<file path="src/rtl/serial_sub_pkg.sv">
// Shared definitions for the bit-serial subtractor: FSM encoding, default width
// and the 2:1 mux primitive the full-subtractor cell is built from.
package serial_sub_pkg;

    localparam int DEFAULT_N = 4;

    typedef enum logic [1:0] {
        ST_IDLE = 2'd0,
        ST_RUN  = 2'd1,
        ST_DONE = 2'd2
    } state_t;

    function automatic logic mux2(input logic sel, input logic in0, input logic in1);
        return sel ? in1 : in0;
    endfunction

endpackage

</file>
<file path="src/rtl/fs_bit_cell.sv">
// Combinational 1-bit full subtractor (x - y - bi) assembled from 2:1 muxes.
module fs_bit_cell
    import serial_sub_pkg::*;
(
    input  logic x,
    input  logic y,
    input  logic bi,
    output logic diff,
    output logic bout
);

    logic x_ne_y;

    assign x_ne_y = mux2(y, x, ~x);
    assign diff   = mux2(bi, x_ne_y, ~x_ne_y);
    // When the operand bits differ a borrow happens exactly when y=1; otherwise it propagates.
    assign bout   = mux2(x_ne_y, bi, y);

endmodule

</file>
<file path="src/rtl/serial_sub_unit.sv">
// Bit-serial N-bit subtractor: d = a - b - bin, LSB first, one full-subtractor
// cell and a registered borrow, plus a<b / a==b flags from the final result.
module serial_sub_unit
    import serial_sub_pkg::*;
#(
    parameter int N  = DEFAULT_N,
    parameter int CW = $clog2(N) + 1
) (
    input  logic         clk,
    input  logic         rst,
    input  logic         start,
    input  logic [N-1:0] a,
    input  logic [N-1:0] b,
    input  logic         bin,
    output logic         busy,
    output logic         done,
    output logic [N-1:0] d,
    output logic         bo,
    output logic         a_lt_b,
    output logic         a_eq_b,
    output state_t       state_dbg
);

    state_t        state, state_next;
    logic [N-1:0]  sa, sb, res, res_shift;
    logic          br, dbit, bnext, last;
    logic [CW-1:0] cnt;

    fs_bit_cell u_cell (
        .x    (sa[0]),
        .y    (sb[0]),
        .bi   (br),
        .diff (dbit),
        .bout (bnext)
    );

    assign last      = (cnt == CW'(N - 1));
    assign state_dbg = state;

    // Result register fills from the MSB end so the LSB lands at bit 0 after N shifts.
    always_comb begin
        res_shift        = res >> 1;
        res_shift[N-1]   = dbit;
    end

    always_comb begin
        state_next = state;
        busy       = 1'b0;
        done       = 1'b0;
        case (state)
            ST_IDLE: if (start) state_next = ST_RUN;
            ST_RUN: begin
                busy = 1'b1;
                if (last) state_next = ST_DONE;
            end
            ST_DONE: begin
                busy       = 1'b1;
                done       = 1'b1;
                state_next = ST_IDLE;
            end
            default: state_next = ST_IDLE;
        endcase
    end

    always_ff @(posedge clk) begin
        if (rst) begin
            state  <= ST_IDLE;
            sa     <= '0;
            sb     <= '0;
            res    <= '0;
            br     <= 1'b0;
            cnt    <= '0;
            d      <= '0;
            bo     <= 1'b0;
            a_lt_b <= 1'b0;
            a_eq_b <= 1'b0;
        end else begin
            state <= state_next;
            case (state)
                ST_IDLE: begin
                    if (start) begin
                        sa  <= a;
                        sb  <= b;
                        br  <= bin;
                        cnt <= '0;
                        res <= '0;
                    end
                end
                ST_RUN: begin
                    sa  <= sa >> 1;
                    sb  <= sb >> 1;
                    res <= res_shift;
                    br  <= bnext;
                    // The counter parks at N-1; the last bit publishes the result.
                    if (!last) begin
                        cnt <= cnt + CW'(1);
                    end else begin
                        d      <= res_shift;
                        bo     <= bnext;
                        a_lt_b <= bnext;
                        a_eq_b <= (res_shift == '0) && !bnext;
                    end
                end
                default: ;
            endcase
        end
    end

endmodule

</file>
<file path="config.mk">
export PLATFORM = ihp-sg13g2
export DESIGN_NAME = serial_sub_unit
export DESIGN_NICKNAME = d
export VERILOG_FILES = /design/src/rtl/serial_sub_pkg.sv /design/src/rtl/fs_bit_cell.sv /design/src/rtl/serial_sub_unit.sv
export SDC_FILE = /design/constraint.sdc
export NUM_CORES = 1
export LEC_CHECK = 0
export ABC_AREA = 0
export ABC_CLOCK_PERIOD_IN_PS = 1100
export BUFFER_PORTS_ARGS = -buffer_cell sg13g2_buf_2
export CAP_MARGIN = 0
export CORE_MARGIN = 24
export CORE_UTILIZATION = 50
export DETAILED_ROUTE_END_ITERATION = 6
export HOLD_SLACK_MARGIN = 0.06
export PLACE_DENSITY = 0.84
export SYNTH_ARGS = -nofsm -noshare
export SYNTH_HDL_FRONTEND = slang
export SYNTH_HIERARCHICAL = 1
export SYNTH_SLANG_ARGS = --single-unit
export TNS_END_PERCENT = 5
</file>
<file path="constraint.sdc">
create_clock -name clk -period 1.1 [get_ports clk]
set_input_delay 0.165 -clock clk [delete_from_list [all_inputs] [get_ports clk]]
set_output_delay 0.165 -clock clk [all_outputs]
set_load 0.1 [all_outputs]
</file>
==> qor.csv, run 1 <==
stage,metric,value,unit
critical_path,CP max stage cell,dfrbpq_2,
routing,vias per cell,5.635,
placement,hpwl dp,3.246,mm
cells_and_area,register area,1130,um^2
synth,Syn Area/Cell,16.81,um^2
grt,vias in the first global route,1081,
cells_and_area,Layout Area Growth over Synthesis,23.10,%
placement,Post-Place Setup Slack,121.6,ps
floorplanning,Initial Util,52.56,%
cells_and_area,final net count,203,
cts,CTS buffer count,5,
cells_and_area,"commonest non-fill, non-tap cell in the layout",buf_2,
sta,Slew @ Worst Pin,222.6,ps
sta,fin crit period,1044,ps
power_and_ir_drop,PD cells,597.1,nW/um^2
synth,Synth area leaders,"dfrbpq_1 50%, a221oi_1 5.8%, nor2b_1 5.2%",
routing,Via Count,1082,
placement,Routability Congestion,0.4617,
synth,yosys synthesis warning count,4,
routing,Pre-Repair DR Iteration Count,5,
sta,Max Freq,0.9577,GHz
sta,max_slew headroom,91.12,%
synth,Mapped Cells,135,
synth,Unique masters post-synth,28,
critical_path,CP endpoint kind,output pin,
cts,Clock Latency Late Sink,210,ps
sta,Worst Clk Skew,19.47,ps
routing,DRC viols,0,
grt,GRT Resource Usage Total,4.378,%
critical_path,Max stage delay on crit path,240,ps
cells_and_area,Multi-input gate area,994.3,um^2
sta,max-fanout violation count,0,
critical_path,Critical Path Fanout Max,8,
cts,CTS tree,done,
grt,largest net degree at the start of global routing,9,
cells_and_area,"Core Util, Final",64.71,%
floorplanning,num rows,17,
sta,Fin. Hold Viols,0,
routing,Metal4 wire length,101,um
floorplanning,Core Region,4318,um^2
routing,Post-Route WL,4.131,mm
critical_path,Setup crit start kind,register,
run,maxcap violations,0,
floorplanning,die area,13310,um^2
routing,Post-DRT Antenna Nets,0,
sta,setup TNS,0,ps
cts,Hold Buf Count CTS,0,
cts,clk root buf,buf_2,
critical_path,"Arr. time, crit path",880,ps
cts,clock slew seen by the registers of the worst setup and hold paths,80,ps
grt,initial antenna violation count,0,
floorplanning,Die Ht,115.4,um
synth,post-synth top area cell,dfrbpq_1,
critical_path,worst path buffer plus inverter count,2,
synth,share of the synthesized area in the top cell type,49.64,%
cts,Clock Sinks,23,
cts,H-tree depth,2,
sta,Final Setup Violations,0,
routing,wl on Metal2,2.465,mm
routing,wire per inst,21.52,um
run_status,status,"complete, no violations",
cells_and_area,most frequent cells in the layout,"25 x buf_2, 23 x tiehi, 21 x dfrbpq_1, 14 x nand2_1",
critical_path,crit path cell chain,buf_4 > nor2_2 > nand2b_2 > buf_16,
cells_and_area,antenna cells,0,
cells_and_area,share of cells above drive strength 1,19.27,%
floorplanning,Tapcells,0,
critical_path,critical path type,reg -> out,
floorplanning,io pins,23,
cells_and_area,Filler Cell Count,215,
synth,Yosys reg bits,23,
cts,Setup Buffers After CTS,0,
synth,synthesized cell area,2270,um^2
hold_path,Hold Path Class,in -> reg,
synth,register area share after synthesis,49.64,%
grt,grt ovf,0,
placement,PortBufs,22,
power_and_ir_drop,Max rail drop VDD,2.413,mV
routing,DR WL Metal3,1.554,mm
sta,Slew Limit Fails,0,
routing,drt initial violations,126,
sta,final worst setup slack,55.84,ps
floorplanning,Horiz. Die Dim,115.4,um
cts,clk buf depth,2,
power_and_ir_drop,Leak Pwr,110.5,nW
critical_path,Crit path max-delay family,flip-flops,
sta,final critical-path share of the clock period,94.92,%
grt,first-pass GRT wire length,6.552,mm
critical_path,CP required,940,ps
-- through the flow --
stage          total power [mW]  cells  area [um^2]  hold WS (ps)
4_1_cts                   1.668    192         2763         128.2
5_1_grt                   1.727    192         2794         114.8
3_3_place_gp              1.383    184         2694         296.6
2_1_floorplan             1.329    157         2478         277.7
3_5_place_dp              1.388    184         2694         302.1
6_report                  1.668    192         2794         136.2
-- worst reg2reg max path, stage by stage (launching register included) --
cell and delay [ps]:
dfrbpq_2 240, or2_1 100, buf_1 150, nand2_2 140, a221oi_1 190
-- sequential cells by signal, summed over array words and instances, names as in the netlist --
name and flops:
d 4, sa 4, sb 4, cnt 3, res 3, state_dbg 2, a_eq_b 1, a_lt_b 1
br 1
-- report_power, final --
group	internal, mW	switching, mW
clock	0.114	0.182
sequential	1.16	0.0194
combinational	0.0804	0.108
total	1.36	0.309
-- path summary, 6_finish.rpt --
path / start / endpoint / slack (ps) / cells after the start
worst min register to register: cnt[2] / cnt[2] / 320 / 2
worst min-delay path: a[1] / sa[1] / 140 / 3
worst max-delay path: state_dbg[0] / busy / 60 / 4
worst max register to register: state_dbg[0] / sb[0] / 110 / 4
-- kinds of logic (layout without fill, tap and decap cells) --
logic type             count (synthesis)  count (layout)  share of synthesized area [%]
AND/OR/NAND/NOR                       59              59                          25.42
AO/OA/AOI/OAI                         24              24                          11.91
flip-flops                            23              23                          49.64
buffers and inverters                 20              55                          6.635
multiplexers                           6               6                          4.796
XOR/XNOR                               2               2                          1.279
other                                  1              23                         0.3197
-- what timing repair did --
item / 4_1_cts / 5_1_grt
resized for setup: 2 / 5
setup endpoints to repair: 2 / 2
hold endpoints to repair: 0 / 0
pin swaps: 0 / 0
-- routing by layer --
metal | up-vias | track usage [%] | share of wire, %
Metal1 | 568 | - | -
Metal2 | 478 | 12.64 | 60
Metal3 | 32 | 5.634 | 38
Metal4 | 4 | 0.1025 | 2.4
Metal5 | - | 0 | 0.24
-- synth_stat cells, drive strengths merged --
master,instances
dfrbpq,23
tiehi,1
nand2b,2
nand3b,7
and3,7
or2,1
a221oi,9
nor4,2
nand3,3
and2,3
nand2,15
nor2,5
buf,8
mux2,6
xnor2,2
nor2b,13
o21ai,7
or3,1
a21o,1
a21oi,7
inv,12
-- area by class of cell --
class / count / share of cell area, %
clock buffers: 7 / 2.143
clock inverters: 1 / 0.1948
inverters: 12 / 2.792
multi-input cells: 91 / 35.58
flip-flops and latches: 23 / 40.45
tie cells: 23 / 5.974
repair buffers: 35 / 12.86
Power figures use the tool's default switching activity.
==> run 2: changes to the inputs <==
--- a/config.mk
+++ b/config.mk
@@ -6,14 +6,14 @@
 export NUM_CORES = 1
 export LEC_CHECK = 0
 export ABC_AREA = 0
-export ABC_CLOCK_PERIOD_IN_PS = 1100
+export ABC_CLOCK_PERIOD_IN_PS = 950
 export BUFFER_PORTS_ARGS = -buffer_cell sg13g2_buf_2
 export CAP_MARGIN = 0
 export CORE_MARGIN = 24
 export CORE_UTILIZATION = 50
 export DETAILED_ROUTE_END_ITERATION = 6
 export HOLD_SLACK_MARGIN = 0.06
-export PLACE_DENSITY = 0.84
+export PLACE_DENSITY = 0.87
 export SYNTH_ARGS = -nofsm -noshare
 export SYNTH_HDL_FRONTEND = slang
 export SYNTH_HIERARCHICAL = 1
==> constraint.sdc (replaced) <==
create_clock -name clk -period 0.95 [get_ports clk]
set_input_delay 0.1425 -clock clk [delete_from_list [all_inputs] [get_ports clk]]
set_output_delay 0.1425 -clock clk [all_outputs]
set_load 0.1 [all_outputs]
==> run 2 against run 1 <==
Compared with the run above: the flow now finishes with violations (setup timing); first-iteration DRC count fell by 4.8%; non-clock buffer count rose by 22; clock power rose by 21%; highest routed layer is now Metal4.
==> qor.csv, run 2 (synthesis results as in run 1) <==
stage,metric,value,unit
cells_and_area,antenna cells,0,
power_and_ir_drop,net load switching power,0.4014,mW
power_and_ir_drop,Logic pwr share,13.9,%
power_and_ir_drop,Leak Pwr,102.0,nW
cells_and_area,most frequent cells in the layout,"30 x buf_2, 23 x tiehi, 23 x buf_1, 20 x dfrbpq_1, 13 x nand2_1",
sta,final critical-path share of the clock period,109.7,%
placement,hpwl dp,3.454,mm
cts,CTS buffer count,5,
placement,PortBufs,22,
sta,max-fanout violation count,0,
grt,vias in the first global route,1213,
sta,fin crit period,1043,ps
cts,clk buf depth,2,
grt,grt ovf,0,
routing,DRC viols,0,
critical_path,"Arr. time, crit path",1090,ps
grt,GRT busiest layer,Metal2,
cts,CTS tree,done,
cells_and_area,"Design Area, Final",3115,um^2
placement,Area after DPL,2771,um^2
sta,Final Setup Violations,8,
grt,first-pass GRT wire length,7.632,mm
cells_and_area,Layout Area Growth over Synthesis,37.25,%
power_and_ir_drop,Clock power frac,17.8,%
sta,Slew @ Worst Pin,218.9,ps
routing,Post-Route WL,5.338,mm
cells_and_area,share of cells above drive strength 1,25.70,%
power_and_ir_drop,Max rail drop VDD,4.354,mV
cts,Hold Buf Count CTS,0,
run_status,status,"finished, violations left",
cells_and_area,final net count,225,
floorplanning,Initial Util,52.56,%
critical_path,critical path type,reg -> reg,
floorplanning,num rows,17,
cts,H-tree depth,2,
grt,initial antenna violation count,0,
floorplanning,Core Region,4318,um^2
floorplanning,io pins,23,
floorplanning,Die Ht,115.4,um
power_and_ir_drop,part of the power in registers,68.3,%
routing,Via Count,1272,
power_and_ir_drop,cell-internal power,1.607,mW
sta,max_slew headroom,91.27,%
grt,largest net degree at the start of global routing,9,
run,maxcap violations,0,
cts,Clock Sinks,23,
routing,wire per inst,24.94,um
sta,RSZ-0062 raised after global routing,yes,
critical_path,CP required,1000,ps
critical_path,CP endpoint kind,register,
sta,Slew Limit Fails,0,
routing,vias per cell,5.944,
critical_path,Setup crit start kind,register,
cells_and_area,"commonest non-fill, non-tap cell in the layout",buf_2,
cts,clk root buf,buf_2,
routing,drt initial violations,120,
grt,grt Metal3 use,6.027,%
routing,Post-DRT Antenna Nets,0,
power_and_ir_drop,Net Sw Frac,19.98,%
critical_path,Critical Path Fanout Max,6,
cts,Clock Latency Late Sink,200,ps
sta,final worst setup slack,-92.51,ps
power_and_ir_drop,Final Power,2.009,mW
routing,Pre-Repair DR Iteration Count,4,
hold_path,Hold Path Class,in -> reg,
power_and_ir_drop,PD cells,644.8,nW/um^2
floorplanning,Tapcells,0,
cts,clock slew seen by the registers of the worst setup and hold paths,80,ps
run_status,failing checks,setup timing,
grt,GRT Resource Usage Total,4.951,%
sta,Worst Clk Skew,5.651,ps
floorplanning,die area,13310,um^2
grt,GR Layer Usage Metal4,0.2391,%
sta,Fin. Hold Viols,0,
cells_and_area,Largest regs,"d x4, sa x4, sb x4",
grt,GR Util Metal2,14.62,%
sta,Max Freq,0.9592,GHz
floorplanning,Horiz. Die Dim,115.4,um
placement,Routability Congestion,0.4699,
[run 2: layout make-up]
cell class,count,area [um^2]
repair buffers,57,655.0
multi-input cells,91,1018
clock buffers,7,59.88
fillers,174,1203
inverters,12,78.02
clock inverters,1,5.443
tie cells,23,166.9
flip-flops and latches,23,1132
[run 2: power by group through the flow]
stage	clock network (mW)	registers (mW)	logic, mW
floorplan	0	1.40	0.136
CTS	0.354	1.37	0.234
finish	0.357	1.37	0.279
global placement	0	1.39	0.209
global route	0.393	1.37	0.302
detailed placement	0	1.40	0.218
[run 2: worst paths after layout]
kind | slack, ps | to | depth (start not counted) | from
hold / removal | 110 | sa[3] | 3 | a[3]
setup reg to reg | -90 | br | 6 | state_dbg[0]
setup / recovery | -90 | br | 6 | state_dbg[0]
hold reg to reg | 320 | sa[2] | 2 | sa[2]
[run 2: through the flow]
stage	hold slack [ps]	cells	util [%]	setup WS, ps	setup TNS, ps
floorplan	255.2	157	-	-523.4	-1941
global placement	291.7	189	64.16	54.20	0
detailed placement	294.9	189	64.16	9.602	0
CTS	103.7	206	68.40	-28.02	-59.53
global route	105.5	214	72.14	-130.5	-804.3
finish	111.8	214	72.14	-92.51	-293.7
[run 2: layer usage]
layer   share of wire, %  vias up  routed length, um
Metal1                 -      616                  -
Metal2                56      591               2995
Metal3                36       65               1920
Metal4               7.9        0                422
Metal5                 0        -                  0
[run 2: what timing repair did]
action | 4_1_cts | 5_1_grt
setup endpoints to repair | 4 | 24
setup buffers | 9 | 8
pin swaps | 2 | 9
resized for setup | 10 | 19
hold endpoints to repair | 0 | 0
[run 2: critical path, stage by stage, from the launching register on]
cell,delay [ps]
dfrbpq_2,230
buf_8,80
or2_2,100
buf_1,100
nand2_2,90
buf_2,100
a221oi_1,180
==> run 3: changes to the inputs <==
--- a/config.mk
+++ b/config.mk
@@ -9,7 +9,7 @@
 export ABC_CLOCK_PERIOD_IN_PS = 950
 export BUFFER_PORTS_ARGS = -buffer_cell sg13g2_buf_2
 export CAP_MARGIN = 0
-export CORE_MARGIN = 24
+export CORE_MARGIN = 20
 export CORE_UTILIZATION = 50
 export DETAILED_ROUTE_END_ITERATION = 6
 export HOLD_SLACK_MARGIN = 0.06
==> run 3 against run 2 <==
Compared with the run above: the run now ends clean; via count is 11% lower; non-clock buffer count shrank 9; die area is 13% lower; largest cell class unchanged; first-iteration DRC count down 45%; clock power fell by 5%; cell area is 5.0% lower; critical endpoint unchanged; sequential share of layout area rose by 1.9 points; sequential cell count unchanged.
==> qor.csv, run 3 (synthesis results as in run 1) <==
stage,metric,value,unit
sta,Fin. Hold Viols,0,
critical_path,CP endpoint kind,register,
routing,Pre-Repair DR Iteration Count,4,
power_and_ir_drop,PD cells,656.9,nW/um^2
sta,RSZ-0062 raised after global routing,yes,
cells_and_area,share of cells above drive strength 1,21.95,%
critical_path,"Arr. time, crit path",980,ps
power_and_ir_drop,Max rail drop VDD,5.064,mV
sta,Max Freq,1.071,GHz
grt,largest net degree at the start of global routing,9,
run_status,status,"complete, no violations",
placement,hpwl dp,3.133,mm
power_and_ir_drop,Clock power frac,17.4,%
power_and_ir_drop,Logic pwr share,12.0,%
floorplanning,io pins,23,
grt,first-pass GRT wire length,6.667,mm
cts,Clock Sinks,23,
routing,Post-Route WL,4.015,mm
hold_path,Hold Path Class,in -> reg,
floorplanning,Horiz. Die Dim,107.4,um
cts,CTS buffer count,5,
cells_and_area,final net count,216,
cells_and_area,Layout Area Growth over Synthesis,30.38,%
cells_and_area,"Core Util, Final",68.53,%
sta,Final Setup Violations,0,
grt,grt ovf,0,
power_and_ir_drop,cell-internal power,1.589,mW
cts,clk buf depth,2,
sta,final hold slack,110.5,ps
cells_and_area,Largest regs,"d x4, sa x4, sb x4",
placement,Cells after DPL,187,
grt,GRT Resource Usage Total,5.431,%
sta,Slew @ Worst Pin,215.2,ps
routing,vias per cell,5.507,
sta,setup TNS,0,ps
floorplanning,Tapcells,0,
floorplanning,Core Region,4318,um^2
critical_path,critical path type,reg -> reg,
run,maxcap violations,0,
routing,drt initial violations,66,
floorplanning,die area,11530,um^2
cells_and_area,antenna cells,0,
cells_and_area,most frequent cells in the layout,"28 x buf_2, 23 x tiehi, 21 x dfrbpq_1, 20 x buf_1, 14 x nand2_1",
critical_path,CP required,1000,ps
cts,clock slew seen by the registers of the worst setup and hold paths,80,ps
power_and_ir_drop,part of the power in registers,70.5,%
power_and_ir_drop,Net Sw Frac,18.28,%
power_and_ir_drop,net load switching power,0.3553,mW
sta,max_slew headroom,91.42,%
routing,Post-DRT Antenna Nets,0,
cts,CTS tree,done,
sta,final critical-path share of the clock period,98.27,%
power_and_ir_drop,Leak Pwr,105.2,nW
sta,max-fanout violation count,0,
cts,Hold Buf Count CTS,0,
floorplanning,Die Ht,107.4,um
sta,fin crit period,933.5,ps
cells_and_area,"commonest non-fill, non-tap cell in the layout",buf_2,
floorplanning,Initial Util,52.56,%
routing,DRC viols,0,
critical_path,Critical Path Fanout Max,6,
floorplanning,num rows,17,
cts,clk root buf,buf_2,
sta,Worst Clk Skew,15.67,ps
routing,wire per inst,19.59,um
grt,initial antenna violation count,0,
cts,H-tree depth,2,
cells_and_area,Non-Filler Instances,205,
grt,vias in the first global route,1106,
placement,Routability Congestion,0.4679,
cts,Clock Latency Late Sink,200,ps
placement,PortBufs,22,
sta,Slew Limit Fails,0,
routing,Via Count,1129,
critical_path,Setup crit start kind,register,
==> run 3: worst max-delay path, cell delays in order (launching register included) <==
cell      delay (ps)
dfrbpq_2         230
buf_1             90
or2_2            170
buf_1            100
and3_1            80
a221oi_1         130
==> run 3: final cells by class <==
class	instances	area [um^2]
timing repair buffer	48	520.7
tie	23	166.9
clock buffer	7	59.88
inverter	12	79.83
clock inverter	1	5.443
sequential	23	1130
multi-input combinational	91	996.1
fill	199	1359
==> run 3: repair_timing <==
action                                  in CTS  in global routing
setup buffers                                7                  3
gates resized for setup                      6                  8
endpoints found under the setup margin       3                 22
pin swaps                                    0                  3
endpoints found under the hold margin        0                  0
==> run 3: routing by layer <==
metal,track usage (%),routed length [um]
Metal5,0,0
Metal4,0,187
Metal2,15.95,2344
Metal3,6.959,1482
==> run 3: power by group through the flow <==
| stage | registers [mW] | logic (mW) | clock network [mW] |
|---|---|---|---|
| 2_1_floorplan | 1.40 | 0.136 | 0 |
| 3_3_place_gp | 1.40 | 0.206 | 0 |
| 3_5_place_dp | 1.40 | 0.211 | 0 |
| 4_1_cts | 1.37 | 0.223 | 0.349 |
| 5_1_grt | 1.37 | 0.260 | 0.383 |
| 6_report | 1.37 | 0.234 | 0.338 |
==> run 3: per-stage QoR <==
| stage | power (mW) | cell area [um^2] | setup slack [ps] |
|---|---|---|---|
| floorplan | 1.539 | 2478 | -523.4 |
| finish | 1.944 | 2959 | 16.45 |
| global placement | 1.601 | 2760 | 65.88 |
| detailed placement | 1.609 | 2760 | 54.67 |
| CTS | 1.943 | 2916 | -23.14 |
| global route | 2.015 | 2959 | -51.58 |
==> run 3: worst paths after layout <==
check	slack [ps]	end	startpoint	cells after the start
worst max-delay path	20	br	state_dbg[0]	5
worst max register to register	20	br	state_dbg[0]	5
worst min-delay path	110	sb[1]	b[1]	3
worst min register to register	320	sa[3]	sa[3]	2
